===== src/rtl/raisin64_uart_tx.sv =====
// raisin64_uart_tx
//   Memory-mapped 8N1 UART transmitter for the raisin64 IO space. The CPU
//   pushes bytes into a TX FIFO through the DATA register. A baud-rate state
//   machine drains the FIFO onto `tx`. The STATUS register reports FIFO level,
//   busy, a sticky overflow flag, empty and full.
//
// Ports
//   clk, rst_n   clock, asynchronous active-low reset
//   sel          UART region decode
//   addr_valid   bus address valid
//   addr3        mem_addr[3]: 0 = DATA (0x0), 1 = STATUS (0x8)
//   write        bus write strobe
//   din[63:0]    write data
//   dout[63:0]   read data, zero unless a read is in progress (OR-muxable)
//   ready        single-cycle access acknowledge
//   tx           serial output, idle high
module raisin64_uart_tx #(
  parameter int CLK_DIV    = 868,
  parameter int FIFO_DEPTH = 16
) (
  input  logic        clk,
  input  logic        rst_n,
  input  logic        sel,
  input  logic        addr_valid,
  input  logic        addr3,
  input  logic        write,
  input  logic [63:0] din,
  output logic [63:0] dout,
  output logic        ready,
  output logic        tx
);

  localparam int AW = (FIFO_DEPTH > 1) ? $clog2(FIFO_DEPTH) : 1;
  localparam int CW = AW + 1;
  localparam int BW = (CLK_DIV > 1) ? $clog2(CLK_DIV) : 1;

  localparam logic [CW-1:0] DEPTH_C     = CW'(FIFO_DEPTH);
  localparam logic [BW-1:0] BAUD_RELOAD = BW'(CLK_DIV - 1);

  typedef enum logic [1:0] {
    S_IDLE,
    S_START,
    S_DATA,
    S_STOP
  } state_t;

  // Bus decode
  logic acc;
  logic push_req;
  logic ovf_clr;
  logic push;
  logic pop;

  // Registered state
  state_t          state_q, state_d;
  logic [BW-1:0]   baud_q, baud_d;
  logic [2:0]      bit_q, bit_d;
  logic [7:0]      shift_q, shift_d;
  logic            tx_q, tx_d;
  logic [AW-1:0]   wr_ptr_q, wr_ptr_d;
  logic [AW-1:0]   rd_ptr_q, rd_ptr_d;
  logic [CW-1:0]   count_q, count_d;
  logic            ovf_q, ovf_d;
  logic [7:0]      mem_q [FIFO_DEPTH];

  logic            full;
  logic            empty;
  logic            busy;
  logic [8:0]      count_ext;
  logic [7:0]      count_field;

  // Only din[7:0] and din[2] carry meaning; the rest of the bus is ignored.
  logic            din_unused;
  assign din_unused = ^din[63:8];

  assign acc      = sel & addr_valid;
  assign ready    = acc;
  assign full     = (count_q == DEPTH_C);
  assign empty    = (count_q == '0);
  assign busy     = (state_q != S_IDLE);
  assign push_req = acc & write & ~addr3;
  assign ovf_clr  = acc & write & addr3 & din[2];
  // Full is judged on the start-of-cycle count, so a same-cycle pop never
  // makes room for the write.
  assign push     = push_req & ~full;
  assign tx       = tx_q;

  // A depth-256 FIFO can hold 256 entries, which does not fit the 8-bit field.
  assign count_ext   = 9'(count_q);
  assign count_field = count_ext[8] ? 8'hFF : count_ext[7:0];

  always_comb begin
    dout = '0;
    if (acc && !write && addr3) begin
      dout = {48'h0, count_field, 4'h0, busy, ovf_q, empty, full};
    end
  end

  // TX state machine: next state, baud timing and shift register
  always_comb begin
    state_d = state_q;
    baud_d  = baud_q;
    bit_d   = bit_q;
    shift_d = shift_q;
    tx_d    = tx_q;
    pop     = 1'b0;
    unique case (state_q)
      S_IDLE: begin
        tx_d = 1'b1;
        if (!empty) begin
          pop     = 1'b1;
          shift_d = mem_q[rd_ptr_q];
          baud_d  = BAUD_RELOAD;
          tx_d    = 1'b0;
          state_d = S_START;
        end
      end
      S_START: begin
        if (baud_q == '0) begin
          baud_d  = BAUD_RELOAD;
          bit_d   = 3'd0;
          tx_d    = shift_q[0];
          state_d = S_DATA;
        end else begin
          baud_d = baud_q - 1'b1;
        end
      end
      S_DATA: begin
        if (baud_q == '0) begin
          baud_d = BAUD_RELOAD;
          if (bit_q == 3'd7) begin
            tx_d    = 1'b1;
            state_d = S_STOP;
          end else begin
            bit_d   = bit_q + 3'd1;
            shift_d = shift_q >> 1;
            // Next bit is shift_q[1]: the value after this cycle's shift.
            tx_d    = shift_q[1];
          end
        end else begin
          baud_d = baud_q - 1'b1;
        end
      end
      S_STOP: begin
        if (baud_q == '0) begin
          tx_d    = 1'b1;
          state_d = S_IDLE;
        end else begin
          baud_d = baud_q - 1'b1;
        end
      end
      default: begin
        tx_d    = 1'b1;
        state_d = S_IDLE;
      end
    endcase
  end

  // FIFO pointers, occupancy and overflow flag
  always_comb begin
    wr_ptr_d = wr_ptr_q;
    rd_ptr_d = rd_ptr_q;
    count_d  = count_q;
    ovf_d    = ovf_q;
    if (push) begin
      wr_ptr_d = wr_ptr_q + AW'(1);
    end
    if (pop) begin
      rd_ptr_d = rd_ptr_q + AW'(1);
    end
    if (push && !pop) begin
      count_d = count_q + CW'(1);
    end else if (pop && !push) begin
      count_d = count_q - CW'(1);
    end
    // A rejected push and a clear in the same cycle resolve to set.
    if (push_req && full) begin
      ovf_d = 1'b1;
    end else if (ovf_clr) begin
      ovf_d = 1'b0;
    end
  end

  always_ff @(posedge clk or negedge rst_n) begin
    if (!rst_n) begin
      state_q  <= S_IDLE;
      baud_q   <= '0;
      bit_q    <= '0;
      shift_q  <= '0;
      tx_q     <= 1'b1;
      wr_ptr_q <= '0;
      rd_ptr_q <= '0;
      count_q  <= '0;
      ovf_q    <= 1'b0;
    end else begin
      state_q  <= state_d;
      baud_q   <= baud_d;
      bit_q    <= bit_d;
      shift_q  <= shift_d;
      tx_q     <= tx_d;
      wr_ptr_q <= wr_ptr_d;
      rd_ptr_q <= rd_ptr_d;
      count_q  <= count_d;
      ovf_q    <= ovf_d;
    end
  end

  // FIFO storage carries no reset; occupancy alone defines valid entries.
  always_ff @(posedge clk) begin
    if (push) begin
      mem_q[wr_ptr_q] <= din[7:0];
    end
  end

endmodule


===== config.mk =====
export PLATFORM = asap7
export DESIGN_NAME = raisin64_uart_tx
export DESIGN_NICKNAME = d
export VERILOG_FILES = /design/src/rtl/raisin64_uart_tx.sv
export SDC_FILE = /design/constraint.sdc
export NUM_CORES = 1
export LEC_CHECK = 0
export BUFFER_PORTS_ARGS = -buffer_cell BUFx2_ASAP7_75t_R
export CORE_ASPECT_RATIO = 1.4
export CORE_MARGIN = 2.5
export CORE_UTILIZATION = 58
export CORNER = TC
export DETAILED_ROUTE_END_ITERATION = 10
export HOLD_SLACK_MARGIN = 6.0
export PLACE_DENSITY = 0.92
export RECOVER_POWER = 100
export SLEW_MARGIN = 10
export SYNTH_ARGS = -nofsm -noshare
export SYNTH_HDL_FRONTEND = slang
export SYNTH_SLANG_ARGS = --single-unit
export TNS_END_PERCENT = 5

===== constraint.sdc =====
# times in ps, capacitances in fF
create_clock -name clk -period 446 [get_ports clk]
set_input_delay 22.3 -clock clk [delete_from_list [all_inputs] [get_ports clk]]
set_output_delay 22.3 -clock clk [all_outputs]
set_load 5 [all_outputs]

===== asap7_excerpts/config.mk =====
# Excerpt of asap7/config.mk
# The design's config.mk overrides what is set with ?=.
export DONT_USE_CELLS          = *x1p*_ASAP7* *xp*_ASAP7*
export DONT_USE_CELLS          += SDF* ICG*
export IO_PLACER_H             ?= M4
export IO_PLACER_V             ?= M5
export MIN_ROUTING_LAYER       ?= M2
export MIN_CLK_ROUTING_LAYER   ?= M4
export MAX_ROUTING_LAYER       ?= M7

===== asap7_excerpts/tech.lef =====
# Excerpt of asap7/lef/asap7_tech_1x_201209.lef
LAYER M2
  TYPE ROUTING ;
  DIRECTION HORIZONTAL ;
  WIDTH 0.018 ;
  PITCH 0.045 0.036 ;
END M2
LAYER M3
  TYPE ROUTING ;
  DIRECTION VERTICAL ;
  PITCH 0.036 ;
  WIDTH 0.018 ;
END M3
LAYER M4
  TYPE ROUTING ;
  DIRECTION HORIZONTAL ;
  PITCH 0.048 ;
  WIDTH 0.024 ;
END M4
LAYER M5
  TYPE ROUTING ;
  DIRECTION VERTICAL ;
  PITCH 0.048 ;
  WIDTH 0.024 ;
END M5
LAYER M6
  TYPE ROUTING ;
  DIRECTION HORIZONTAL ;
  PITCH 0.064 ;
  WIDTH 0.032 ;
END M6
LAYER M7
  TYPE ROUTING ;
  DIRECTION VERTICAL ;
  PITCH 0.064 ;
  WIDTH 0.032 ;
  TYPE ROUTING ;
  DIRECTION VERTICAL ;
END M7
# Excerpt of asap7/lef/asap7sc7p5t_28_R_1x_220121a.lef
SITE asap7sc7p5t
  CLASS CORE ;
  SIZE 0.054 BY 0.270 ;
END asap7sc7p5t

===== asap7_excerpts/setRC.tcl =====
# Excerpt of asap7/setRC.tcl
# kohm/um and fF/um, for estimates until the routed wires are extracted.
set_layer_rc -layer M2 -resistance 4.62311E-02 -capacitance 1.84542E-01
set_layer_rc -layer M3 -resistance 3.63251E-02 -capacitance 1.53955E-01
set_layer_rc -layer M4 -resistance 2.03083E-02 -capacitance 1.89434E-01
set_layer_rc -layer M5 -resistance 1.93005E-02 -capacitance 1.71593E-01
set_layer_rc -layer M6 -resistance 1.18619E-02 -capacitance 1.76146E-01
set_layer_rc -layer M7 -resistance 1.25311E-02 -capacitance 1.47030E-01
set_wire_rc -signal -resistance 3.23151E-02 -capacitance 1.73323E-01
set_wire_rc -clock -resistance 5.13971E-02 -capacitance 1.44549E-01

===== asap7_excerpts/cells.lib =====
/* Parts of the Liberty data used for synthesis and timing (excerpt, values as in the source).
   Cells: for some kinds of gate, the type with the most total area after synthesis (run 1). Some
   cells of the worst setup path after layout (run 1) are included. Some of that path's arcs have
   their delay table, in full. Where several tables fit an arc's edges, the slowest sets its delay;
   tables that set no delay on this path are left out. Further tables are examples, with their first
   few index points only. Units and nominal conditions, the same in each file, are given once. Other
   cells, attributes and tables are omitted. */
/* asap7/lib/NLDM/asap7sc7p5t_AO_RVT_TT_nldm_211120.lib.gz */
library (asap7sc7p5t_AO_RVT_TT_nldm_211120) {
  delay_model : table_lookup;
  capacitive_load_unit (1,ff);
  leakage_power_unit : "1pW";
  time_unit : "1ps";
  voltage_unit : "1V";
  nom_temperature : 25;
  nom_voltage : 0.7;
  operating_conditions (PVT_0P7V_25C) {
    process : 1;
    temperature : 25;
    voltage : 0.7;
  }
  lu_table_template (delay_template_7x7_x1) {
    variable_1 : input_net_transition;
    variable_2 : total_output_net_capacitance;
  }
  cell (AO21x1_ASAP7_75t_R) {
    area : 0.08748;
    leakage_power () {
      value : 121.333;
    }
    pin (Y) {
      direction : output;
      function : "(A1 * A2) + (B)";
    }
    pin (A1) {
      direction : input;
      capacitance : 0.556025;
    }
    pin (A2) {
      direction : input;
      capacitance : 0.57002;
    }
    pin (B) {
      direction : input;
      capacitance : 0.570737;
    }
  }
  cell (AO32x1_ASAP7_75t_R) {
    area : 0.11664;
    pin (Y) {
      direction : output;
      function : "(A1 * A2 * A3) + (B1 * B2)";
      timing () {
        related_pin : "B1";
        timing_sense : positive_unate;
        timing_type : combinational;
        when : "(A1 * A2 * !A3 * B2)";
        cell_fall (delay_template_7x7_x1) {
          index_1 ("5, 10, 20, 40, 80, 160, 320");
          index_2 ("0.72, 1.44, 2.88, 5.76, 11.52, 23.04, 46.08");
          values ( \
            "28.1341, 31.5512, 37.2721, 47.3542, 66.3508, 103.86, 178.565", \
            "29.5465, 33.0748, 38.6973, 48.7076, 67.7304, 105.217, 179.944", \
            "32.463, 35.9005, 41.6236, 51.7072, 70.7364, 108.23, 182.956", \
            "38.9899, 42.4135, 48.0494, 58.1368, 77.1739, 114.661, 189.391", \
            "48.9623, 52.5583, 58.47, 68.7545, 87.906, 125.388, 200.053", \
            "62.83, 66.6937, 72.8497, 83.2436, 102.449, 140.196, 214.97", \
            "81.551, 85.9403, 92.5826, 103.306, 122.666, 160.253, 235.285" \
          );
        }
      }
    }
    pin (A1) {
      direction : input;
      capacitance : 0.502399;
    }
    pin (A2) {
      direction : input;
      capacitance : 0.416872;
    }
    pin (A3) {
      direction : input;
      capacitance : 0.465327;
    }
    pin (B1) {
      direction : input;
      capacitance : 0.443051;
    }
    pin (B2) {
      direction : input;
      capacitance : 0.401133;
    }
  }
}
/* asap7/lib/NLDM/asap7sc7p5t_SEQ_RVT_TT_nldm_220123.lib */
library (asap7sc7p5t_SEQ_RVT_TT_nldm_220123) {
  power_lut_template (passive_power_template_7x1) {
    variable_1 : input_transition_time;
  }
  cell (DFFHQNx1_ASAP7_75t_R) {
    area : 0.2916;
    leakage_power () {
      value : 229.737;
    }
    pin (QN) {
      direction : output;
      function : "IQN";
    }
    pin (CLK) {
      direction : input;
      capacitance : 0.474736;
      internal_power () {
        when : "(!D * !QN)";
        fall_power (passive_power_template_7x1) {
          index_1 ("5, 10");
          values ( \
            "0.573837, 0.570405" \
          );
        }
      }
    }
    pin (D) {
      direction : input;
      capacitance : 0.558822;
    }
    ff (IQN,IQNN) {
      clocked_on : "CLK";
      next_state : "!D";
    }
  }
}
/* asap7/lib/NLDM/asap7sc7p5t_SIMPLE_RVT_TT_nldm_211120.lib.gz */
library (asap7sc7p5t_SIMPLE_RVT_TT_nldm_211120) {
  lu_table_template (delay_template_7x7_x1) {
    variable_1 : input_net_transition;
    variable_2 : total_output_net_capacitance;
  }
  cell (AND4x1_ASAP7_75t_R) {
    area : 0.10206;
    pin (Y) {
      direction : output;
      function : "(A * B * C * D)";
      timing () {
        related_pin : "C";
        timing_sense : positive_unate;
        timing_type : combinational;
        cell_rise (delay_template_7x7_x1) {
          index_1 ("5, 10, 20, 40, 80, 160, 320");
          index_2 ("0.72, 1.44, 2.88, 5.76, 11.52, 23.04, 46.08");
          values ( \
            "29.1227, 33.2844, 40.2622, 52.5366, 75.6765, 121.208, 212.035", \
            "30.149, 34.2981, 41.2794, 53.57, 76.6978, 122.235, 213.059", \
            "31.9729, 36.1195, 43.0939, 55.3747, 78.5189, 124.06, 214.892", \
            "35.315, 39.5005, 46.5106, 58.8373, 81.9957, 127.555, 218.387", \
            "40.4174, 44.717, 51.9098, 64.4859, 87.8195, 133.384, 224.23", \
            "48.2409, 52.7504, 60.1525, 72.8485, 96.2897, 142.225, 233.187", \
            "58.9637, 63.9087, 71.7475, 84.7409, 108.339, 154.215, 245.122" \
          );
        }
      }
    }
    pin (A) {
      direction : input;
      capacitance : 0.59462;
    }
    pin (B) {
      direction : input;
      capacitance : 0.552521;
    }
    pin (C) {
      direction : input;
      capacitance : 0.549304;
    }
    pin (D) {
      direction : input;
      capacitance : 0.567779;
    }
  }
  cell (NOR2x1_ASAP7_75t_R) {
    area : 0.08748;
    leakage_power () {
      value : 82.0628;
    }
    pin (Y) {
      direction : output;
      function : "(!A * !B)";
    }
    pin (A) {
      direction : input;
      capacitance : 1.00136;
    }
    pin (B) {
      direction : input;
      capacitance : 1.01718;
    }
  }
}

## Use of the excerpt's cells after synthesis (run 1)

Instances and area:

| library cell | number | area of all instances (um^2) |
|---|---|---|
| DFFHQNx1 | 128 | 37.325 |
| AO21x1 | 140 | 12.247 |
| NOR2x1 | 91 | 7.961 |
| AND4x1 | 4 | 0.408 |
| AO32x1 | 3 | 0.350 |
| other types (37) | 569 | 63.788 |
| total | 935 | 122.078 |

## Cell delays on the worst setup path of the routed design (run 1)

Loads are pin plus wire capacitance. Wire resistance can move a delay away from a plain table lookup.

| start of the path | value |
|---|---|
| path kind | flip-flop to flip-flop |
| launch clock arrival | 82.5 ps |

Arc by arc:

| library cell | arc | edge in and out | input wire delay (ps) | input slew (ps) | output load (fF) | cell delay (ps) | output arrival (ps) |
|---|---|---|---|---|---|---|---|
| DFFASRHQNx1 | CLK to QN | rise to rise | 0.0 | 15.2 | 4.53 | 76.2 | 158.7 |
| AND4x1 | C to Y | rise to rise | 0.2 | 55.6 | 3.28 | 50.2 | 209.2 |
| AOI211x1 | A2 to Y | rise to fall | 0.2 | 37.6 | 6.94 | 60.5 | 269.9 |
| AND2x2 | A to Y | fall to fall | 1.2 | 100.6 | 2.08 | 47.2 | 318.2 |
| FAx1 | CI to CON | fall to rise | 0.1 | 15.2 | 1.98 | 31.8 | 350.1 |
| INVx1 | A to Y | rise to fall | 0.1 | 54.4 | 1.48 | 20.1 | 370.2 |
| AND3x1 | C to Y | fall to fall | 0.2 | 22.6 | 0.53 | 20.5 | 390.9 |
| AO32x1 | B1 to Y | fall to fall | 0.1 | 8.2 | 0.97 | 30.2 | 421.2 |
| XNOR2x2 | B to Y | fall to rise | 0.1 | 13.5 | 0.69 | 29.0 | 450.3 |

| end of the path | value |
|---|---|
| arrival | 450.4 ps |
| required time | 513.5 ps |
| setup slack | 63.1 ps |

==> summary.md, run 1 <==
| Metric | Value |
|---|---|
| Final Max Tran Viols | 0 |
| Hold Path Depth | 3 |
| CTS tree | built |
| Final worst slack | 63.1 ps |
| Hold Vio Cnt, Final | 0 |
| Yosys top cell area share | 30.6% |
| #FFs+latches synth | 166 |
| Post-route DRC | 0 |
| Share of the yosys chip area belonging to registers | 42.4% |
| Top post-synthesis cells by area | DFFHQNx1, DFFASRHQNx1, AO21x1, NOR2x1, BUFx2 |
| P&R area growth vs syn | 6.78% |
| Hold path start | din[2] |
| GRT Util Overall | 7.57% |
| DRT antenna net count | 0 |
| Routed vias | 8079 |
| CTS max path bufs | 2 |
| Die Span Y | 22.2 µm |
| Resized Gates After CTS | 0 |
| Vias in the first global route | 7278 |
| Synthesized cell area | 122 µm² |
| Die W | 17.3 µm |
| Cts hold-fix bufs | 34 |
| Finish-stage setup viols | 0 |
| Via/cell ratio | 7.16 |
| R2r setup slk | 63 ps |
| Max VDD drop | 5000 µV |
| CTS clk-pin slew, worst paths | 17 ps |
| Clk_skew | 6.84 ps |
| Worst hold endpoint | mem_q[10][2] |
| Clk root buf | BUFx4 |
| Synth Instances | 935 |
| Critical Path Start Type | register |
| Detailed Routing Iterations Pass 1 | 4 |
| Final HPWL DP | 1620 µm |
| I/O pins | 136 |
| Final WL | 2410 µm |
| Worst setup EP type | register |
| Slew Limit Headroom | 46.6% |
| Yosys warning count | 1 |
| Die footprint | 383 µm² |
| Wirelength per Cell | 2.13 µm |
| CTS sink count | 166 |
| Syn Area/Cell | 0.131 µm² |
| Critical Path RT | 513 ps |
| DP Area | 123 µm² |
| Post-synth ARST share | 22.9% |
| Critical-path maximum fanout | 10 |
| Reg2Reg Capture Point | count_q[4] |
| Most frequent cells after synthesis | AO21x1, DFFHQNx1, BUFx2 |
| Max cap viols | 0 |
| Worst EP arrival | 450 ps |
| Initial Util | 59.8% |
| Gr ovfl total | 0 |
| Final nets | 1066 |
| Iter 0 DRT Violations | 152 |
| Worst r2r src | count_q[2] |
| Post-CTS setup buffers | 0 |
| Fin crit share | 85.8% |
| Worst hold path type | in2reg |
| Worst skew pair latency | 87 ps |
| Final Core Density | 63.8% |
| Worst Tran Pin Value | 171 ps |
| Core area | 204 µm² |
| Outcome | completed |
| ANT cells | 0 |
| # fillers | 922 |
| Largest area contributor in the netlist | DFFHQNx1 |
| Post-Place Setup Slack | 73.5 ps |
| Num rows | 62 |
| Largest net degree at the start of global routing | 66 |
| Final Instance Area | 130 µm² |
| CTS Buf Count | 17 |
| Design Power | 0.00166 W |
| Synth cell types | 42 |
| IO Port Bufs | 24 |
| Standby leakage power | 117 nW |
| RSZ-0062 raised after global routing | no |
| Layout cell share with drive strength beyond 1 | 27.0% |
| Setup TNS Final | 0 ps |
| Fmax | 2610 MHz |
| CTS HTree Levels | 4 |
| Final worst path period need | 383 ps |
| CP Class | reg2reg |
| Worst Reg2Reg Path Length in Cells | 8 |
| GP Congestion | 0.558 |
| Global-route wire length before repair | 3770 µm |
| Most common cell in the synthesized netlist | AO21x1 |
| Cell Pwr Density | 12800 nW/µm² |
| Most frequently used flop master after synthesis | DFFHQNx1 |
==> logic make-up after synthesis <==
family	after synthesis	synth area share, %
other cells	2	0.0717
compound gates	280	23.5
xor+xnor	14	1.84
flops	166	42.4
buf+inv	168	9.76
simple gates	304	22.3
fa+ha+maj	1	0.167
==> report_power, final <==
group | leakage, nW | internal (W) | switching, W
registers | 34.9 | 0.000697 | 0.000112
logic | 73.7 | 0.000263 | 0.000184
clock network | 8.12 | 0.000244 | 0.000162
==> placed cells by master, fill, tap and decap left out, drive strengths merged <==
master	n
DFFASRHQN	38
BUF	94
TIELO	55
AO221	1
AOI221	1
AO32	3
AO22	15
OR3	31
OA21	58
AO211	1
DFFHQN	128
XNOR2	11
OAI22	13
AOI211	1
OR2	10
AND3	28
AND4	6
NOR2	91
FA	1
AND5	2
OR4	3
AO21	142
OA22	1
OA211	29
AOI22	1
TIEHI	38
XOR2	3
OR5	1
NAND3	2
OAI21	4
INV	53
AOI21	10
NAND2	74
AND2	56
==> worst max-delay path: stages, from the launching register on <==
cell         delay [ps]
DFFASRHQNx1          76
AND4x1               50
AOI211x1             60
AND2x2               47
FAx1                 32
INVx1                20
AND3x1               20
AO32x1               30
XNOR2x2              29
==> per-stage QoR <==
step / hold WS [ps] / std cells
finish: 9.34 / 1129
global route: 6.26 / 1129
CTS: 7.75 / 1128
detailed placement: 53.3 / 1065
global placement: 52.7 / 1065
floorplan: -4.37 / 1026
==> flip-flops by register name (all words and copies together) (netlist names), 2 cells and up <==
| register | cells |
|---|---|
| baud_q | 10 |
| count_q | 5 |
| shift_q | 8 |
| state_q | 2 |
| wr_ptr_q | 4 |
| rd_ptr_q | 4 |
| mem_q | 128 |
| bit_q | 3 |
==> how the worst max path moves through the flow <==
stage	from	to
CTS	count_q[2]	count_q[4]
finish	count_q[2]	count_q[4]
floorplan	count_q[0]	count_q[4]
detailed placement	count_q[2]	mem_q[11][4]
global route	count_q[2]	mem_q[7][1]
global placement	count_q[2]	mem_q[11][4]
==> metal layers <==
layer  track usage [%]  routed length, µm
M7                   0                  0
M6                   0                  0
M5                1.93                 56
M4                1.87                226
M3                17.1               1300
M2                15.5                828
==> layout make-up <==
class / instances / area (µm²) / area share, %
multi-input combinational: 599 / 58.1 / 44.5
sequential: 166 / 51.7 / 39.7
timing repair buffer: 69 / 5.22 / 4.00
clock buffer: 25 / 5.15 / 3.95
tie: 93 / 4.07 / 3.12
tap: 124 / 3.62 / 2.77
inverter: 49 / 2.16 / 1.66
clock inverter: 4 / 0.350 / 0.268
(Power assumes the default switching activity.)
==> run 2: changes to the inputs <==
CORE_UTILIZATION = 60   (was 58)
PLACE_DENSITY = 0.94   (was 0.92)
clock period = 460 ps   (was 446 ps; I/O delays follow)
==> run 2 against run 1 <==
Net effect:
- first-iteration DRC count is 19% higher
- register-to-register slack about the same
- critical path type unchanged
- via count rose by 0.27%
- clock skew fell by 0.88 ps
- critical endpoint is now mem_q[9][6]
- flip-flop and latch count unchanged
- largest cell class unchanged
- wire length is 2.1% lower
- die area down 2.5%
==> summary.md, run 2 (synthesized netlist as in run 1, its figures left out) <==
| Metric | Value |
|---|---|
| Final Max Tran Viols | 0 (unchanged) |
| Reg2Reg Capture Point | mem_q[9][6] |
| Vias in the first global route | 7433 (+2.1%) |
| Critical Path RT | 538 ps (+25 ps) |
| CTS HTree Levels | 4 (unchanged) |
| RSZ-0062 raised after global routing | no |
| Max VDD drop | 4820 µV (-3.5%) |
| Worst r2r src | count_q[2] |
| Layout cell share with drive strength beyond 1 | 26.9% (-0.073 points) |
| Detailed Routing Iterations Pass 1 | 4 (unchanged) |
| Slowest CP cell | AND3x1 |
| Iter 0 DRT Violations | 181 (+19%) |
| Cell Int Power | 0.00119 W (-1.5%) |
| Routed vias | 8101 (+0.27%) |
| DP Area | 122 µm² (-0.26%) |
| Worst Setup SP | count_q[2] |
| # fillers | 905 (-1.8%) |
| Gr ovfl total | 0 (unchanged) |
| CTS max path bufs | 2 (unchanged) |
| Clk network pwr share | 25.7% (+1.3 points) |
| Sw frac | 27.6% (about the same) |
| Initial Util | 61.8% (+2.1 points) |
| Global-route wire length before repair | 3730 µm (-1.2%) |
| Worst Reg2Reg Path Length in Cells | 6 (-2) |
| Clk root buf | BUFx4 |
| Final HPWL DP | 1590 µm (-1.9%) |
| Commonest non-fill, non-tap cells in the layout | AO21x1, DFFHQNx1, NOR2x1 |
| Fmax | 2510 MHz (-3.7%) |
| CP Class | reg2reg |
| Largest net degree at the start of global routing | 66 (unchanged) |
| GP Congestion | 0.549 (-1.5%) |
| Worst hold path type | in2reg |
| Crit path max-delay family | simple AND/OR/NAND/NOR gates |
| Critical-path maximum fanout | 16 (+6) |
| Num rows | 61 (-1.6%) |
| Most used cell, CP | AND3x1 |
| Max incr delay on CP | 91 ps (+15 ps) |
| Final Instance Area | 131 µm² (+0.14%) |
| Worst EP arrival | 476 ps (+25 ps) |
| Commonest non-fill, non-tap cell in the layout | AO21x1 |
| Stages on worst setup path | 6 (-2) |
| Final WL | 2360 µm (-2.1%) |
| Crit path to | mem_q[9][6] |
| Post-CTS setup buffers | 0 (unchanged) |
| Die Span Y | 21.9 µm (-1.3%) |
| DRT antenna net count | 0 (unchanged) |
| Switching pwr | 0.000451 W (-1.5%) |
| IO Port Bufs | 24 (unchanged) |
| Via/cell ratio | 7.19 (+0.54%) |
| ANT cells | 0 (unchanged) |
| Design Power | 0.00164 W (-1.5%) |
| Die footprint | 373 µm² (-2.5%) |
| Die W | 17.1 µm (-1.2%) |
| Final nets | 1062 (-0.38%) |
| Flop pwr share | 47.9% (-0.8 points) |
| CTS Buf Count | 17 (unchanged) |
| R2r setup slk | 62 ps (about the same) |
| Setup TNS Final | 0 ps (unchanged) |
| Max cap viols | 0 (unchanged) |
| Slew Limit Headroom | 43.3% (-3.3 points) |
| Comb pwr share | 26.4% (-0.5 points) |
| Post-route DRC | 0 (unchanged) |
| Hold Vio Cnt, Final | 0 (unchanged) |
| Worst Tran Pin Value | 181 ps (+10.6 ps) |
| Cell Pwr Density | 12500 nW/µm² (-1.6%) |
| Max reg flops | 128 (unchanged) |
| Clk_skew | 5.96 ps (-0.882 ps) |
| Fin crit share | 86.4% (+0.59 points) |
| Finish-stage setup viols | 0 (unchanged) |
| Worst skew pair latency | 86 ps (about the same) |
| Wirelength per Cell | 2.10 µm (-1.9%) |
| CTS tree | built |
| Core area | 197 µm² (-3.4%) |
| I/O pins | 136 (unchanged) |
| Outcome | completed |
| GRT Util Overall | 7.60% (+0.028 points) |
| CTS sink count | 166 (unchanged) |
| Largest reg by FF count | mem_q |
| Top flop regs | mem_q: 128 flops, baud_q: 10 flops, shift_q: 8 flops |
| Critical Path Start Type | register |
| Standby leakage power | 117 nW (+0.21%) |
| CTS clk-pin slew, worst paths | 16 ps (about the same) |
| Cell Chain, Critical Path | AND4x1 -> AOI211x1 -> AND3x1 -> AND3x1 -> NOR2x1 -> AO21x2 |
| WP buf/inv | 0 (-1) |
| Worst setup EP type | register |
| P&R area growth vs syn | 6.94% |
| Final worst path period need | 398 ps (+14.8 ps) |
==> run 2: changes by cell type in the layout (fill, tap and decap cells not counted), sizes merged <==
cell	delta
BUF	-3
INV	+2
==> run 2: metal layers <==
metal  global-route usage [%]  vias up  routed length, µm
M1                          -     3102                  -
M2                       15.4     4403                787
M3                       16.9      526               1270
M4                       1.83       70                220
M5                       2.41        0                 76
M6                          0        0                  0
M7                          0        -                  0
==> run 2: power groups by stage <==
stage	Sequential (W)	Combinational (W)	Clock (W)
after floorplan	0.000784	0.000403	0
after global placement	0.000795	0.000415	0
after detailed placement	0.000797	0.000422	0
after CTS	0.000785	0.000431	0.000421
after global routing	0.000793	0.000452	0.000434
final	0.000785	0.000432	0.000421
==> run 2: repair_timing <==
action | CTS | global route
resized for setup | 0 | 0
endpoints found under the hold margin | 168 | 0
hold buffers | 34 | 0
==> run 2: how the worst min path moves through the flow <==
stage | depth (start not counted) | slack, ps | from | to
2_1_floorplan | 0 | -4 | rst_n | tx
3_3_place_gp | 1 | 53 | mem_q[7][3] | mem_q[7][3]
3_5_place_dp | 1 | 54 | mem_q[7][3] | mem_q[7][3]
4_1_cts | 4 | 13 | din[2] | mem_q[12][2]
5_1_grt | 5 | 12 | sel | ovf_q
6_report | 5 | 15 | sel | ovf_q
==> run 2: cell type report <==
cell class	instances	area (µm²)	share of cell area (%)
Tie cell	93	4.07	3.12
Clock buffer	26	5.51	4.22
Tap cell	122	3.56	2.73
Inverter	49	2.16	1.65
Timing Repair Buffer	65	4.91	3.76
Clock inverter	6	0.539	0.413
Multi-Input combinational cell	599	58.1	44.5
Sequential cell	166	51.7	39.6
==> run 2: through the flow <==
| step | instances | hold slack [ps] | setup WS [ps] | utilization [%] |
|---|---|---|---|---|
| 2_1_floorplan | 1026 | -3.67 | 91.1 | - |
| 3_3_place_gp | 1060 | 52.6 | 78.5 | 62.0 |
| 3_5_place_dp | 1060 | 53.5 | 74.0 | 62.0 |
| 4_1_cts | 1126 | 13.3 | 69.6 | 66.3 |
| 5_1_grt | 1126 | 12.3 | 51.9 | 66.1 |
| 6_report | 1126 | 15.0 | 62.4 | 66.1 |
==> run 2: worst register-to-register path, stage by stage (launching register included) <==
cell	delay (ps)
DFFASRHQNx1	78
AND4x1	40
AOI211x1	58
AND3x1	63
AND3x1	92
NOR2x1	30
AO21x2	30
==> run 3: changes to the inputs <==
CELL_PAD_IN_SITES_DETAIL_PLACEMENT = 1   (was not set)
CELL_PAD_IN_SITES_GLOBAL_PLACEMENT = 1   (was not set)
CORE_ASPECT_RATIO = 0.9   (was 1.4)
CORE_UTILIZATION = 49   (was 60)
PLACE_DENSITY = 0.95   (was 0.94)
==> run 3 against run 2 <==
Net effect:
- utilization down 12 points
- register-to-register slack worse by 4 ps
- flip-flop and latch count unchanged
- critical path depth down 1
- maximum frequency down 1.0%
- first-iteration DRC count up 23%
- global-route usage about the same
- wire length up 16%
- sequential power about the same
- design area about the same
- sequential share of layout area about the same
- critical path type unchanged
- largest cell class unchanged
- largest power group unchanged
==> summary.md, run 3 (synthesized netlist as in run 1, its figures left out) <==
| Metric | Value |
|---|---|
| Final worst path period need | 402 ps (+4.20 ps) |
| Largest reg by FF count | mem_q |
| Critical Path RT | 532 ps (-6 ps) |
| Worst Reg2Reg Path Length in Cells | 5 (-1) |
| Final HPWL DP | 1750 µm (+9.7%) |
| Worst r2r src | count_q[2] |
| Slew Limit Headroom | 46.9% (+3.6 points) |
| Gr ovfl total | 0 (unchanged) |
| Commonest non-fill, non-tap cells in the layout | AO21x1, DFFHQNx1, NOR2x1 |
| Outcome | completed |
| CTS clk-pin slew, worst paths | 18 ps (+2 ps) |
| Reg2Reg Capture Point | mem_q[10][1] |
| Post-CTS setup buffers | 0 (unchanged) |
| Setup TNS Final | 0 ps (unchanged) |
| Vias in the first global route | 7732 (+4.0%) |
| # fillers | 1594 (+76%) |
| Critical-path maximum fanout | 14 (-2) |
| Layout cell share with drive strength beyond 1 | 26.7% (-0.15 points) |
| WHS | 11.1 ps (-3.99 ps) |
| Routed vias | 8254 (+1.9%) |
| Max incr delay on CP | 78 ps (-13 ps) |
| I/O pins | 136 (unchanged) |
| Hold path start | din[2] |
| Num rows | 54 (-11%) |
| RSZ-0062 raised after global routing | no |
| Hold Vio Cnt, Final | 0 (unchanged) |
| IO Port Bufs | 24 (unchanged) |
| Commonest non-fill, non-tap cell in the layout | AO21x1 |
| CTS HTree Levels | 4 (unchanged) |
| GRT Util Overall | 7.55% (-0.047 points) |
| Detailed Routing Iterations Pass 1 | 4 (unchanged) |
| Top flop regs | mem_q: 128 flops, baud_q: 10 flops, shift_q: 8 flops |
| Final Max Tran Viols | 0 (unchanged) |
| WP buf/inv | 0 (unchanged) |
| ANT cells | 0 (unchanged) |
| Largest net degree at the start of global routing | 66 (unchanged) |
| CTS max path bufs | 2 (unchanged) |
| Area of the multi-input gates | 58.1 µm² (unchanged) |
| Iter 0 DRT Violations | 223 (+23%) |
| Via/cell ratio | 7.44 (+3.4%) |
| Worst setup EP type | register |
| CTS sink count | 166 (unchanged) |
| Fmax | 2490 MHz (-1.0%) |
| Cell Chain, Critical Path | AND4x1 -> AOI211x1 -> AND3x1 -> NAND2x1 -> OA21x2 |
| CP Class | reg2reg |
| DRT antenna net count | 0 (unchanged) |
| Crit path max-delay family | simple AND/OR/NAND/NOR gates |
| Max reg flops | 128 (unchanged) |
| CTS Buf Count | 17 (unchanged) |
| Critical Path Start Type | register |
| Core area | 242 µm² (+22%) |
| Non-filler cells, final | 1110 (-1.4%) |
| Initial Util | 50.5% (-11 points) |
| Worst skew pair latency | 87 ps (about the same) |
| Die Span Y | 20.0 µm (-8.7%) |
| Max VDD drop | 4230 µV (-12%) |
| P&R area growth vs syn | 7.00% (about the same) |
| R2r setup slk | 58 ps (-4 ps) |
| Wirelength per Cell | 2.46 µm (+18%) |
| Die W | 21.6 µm (+27%) |
| Hold Path Depth | 4 (-1) |
| Worst hold endpoint | mem_q[12][2] |
| Worst hold path type | in2reg |
| Storage element area | 51.7 µm² (unchanged) |
| Resized Gates After CTS | 0 (unchanged) |
| Standby leakage power | 116 nW (-0.85%) |
| Cell Pwr Density | 12400 nW/µm² (-1.2%) |
| Clk_skew | 6.28 ps (+0.320 ps) |
| Worst Tran Pin Value | 170 ps (-11.5 ps) |
| Fin crit share | 87.4% (+0.91 points) |
| GP Congestion | 0.550 (+0.13%) |
| Global-route wire length before repair | 4210 µm (+13%) |
| # placed instances | 1047 (-1.2%) |
| Die footprint | 432 µm² (+16%) |
| Final nets | 1061 (-0.094%) |
| Final WL | 2730 µm (+16%) |
| Slowest CP cell | NAND2x1 |
| CTS tree | built |
| Max cap viols | 0 (unchanged) |
| Worst EP arrival | 474 ps (-2 ps) |
| Clk root buf | BUFx4 |
| Finish-stage setup viols | 0 (unchanged) |
| Post-route DRC | 0 (unchanged) |
-- run 3: changes by cell type in the layout (fill, tap and decap cells not counted), sizes merged --
cell	before	now
BUF	91	84
CKINVDC	0	6
INV	55	54
-- run 3: tightest hold or removal path: stages --
cell    delay [ps]
BUFx2           15
BUFx2           17
BUFx2           27
AO21x1          26
-- run 3: area by class of cell --
| class | count | area share, % |
|---|---|---|
| Inverter | 49 | 1.65 |
| Tie cell | 93 | 3.11 |
| Multi-Input combinational cell | 599 | 44.5 |
| Clock inverter | 11 | 1.83 |
| Clock buffer | 20 | 3.23 |
| Sequential cell | 166 | 39.6 |
| Tap cell | 108 | 2.41 |
| Timing Repair Buffer | 64 | 3.71 |
-- run 3: report_power, final --
group          internal [W]  switching [W]  leakage (nW)  total (W)
clock              0.000208       0.000187          7.91   0.000394
sequential         0.000675       0.000112          34.9   0.000787
combinational      0.000255       0.000183          73.2   0.000438
total               0.00114       0.000482           116    0.00162
-- run 3: layer usage --
layer  vias to the layer above  wire (µm)  GRT usage [%]
M1                        3099          -              -
M2                        4605        986           16.1
M3                         456       1450           16.5
M4                          94        217           1.96
M5                           0         81           1.82
M6                           0          0              0
M7                           -          0              0
-- run 3: metrics by stage --
step | utilization (%) | setup slack (ps) | instance area (µm²) | total power, W
floorplan | - | 91.1 | 126 | 0.00119
global placement | 50.5 | 84.2 | 122 | 0.00121
detailed placement | 50.5 | 83.4 | 122 | 0.00123
CTS | 54.2 | 76.5 | 131 | 0.00162
global route | 54.0 | 44.9 | 131 | 0.00166
finish | 54.0 | 58.2 | 131 | 0.00162
-- run 3: how the worst max path moves through the flow --
stage / start / end / slack (ps) / depth (start not counted)
CTS: count_q[2] / count_q[4] / 76 / 8
global placement: count_q[2] / mem_q[11][4] / 84 / 5
finish: count_q[2] / mem_q[10][1] / 58 / 5
floorplan: count_q[0] / count_q[4] / 91 / 8
detailed placement: count_q[2] / count_q[4] / 83 / 8
global route: count_q[2] / mem_q[5][2] / 45 / 6
-- run 3: what timing repair did --
item	CTS	global route
setup endpoints to repair	0	0
hold buffers	32	0
hold endpoints to repair	169	0
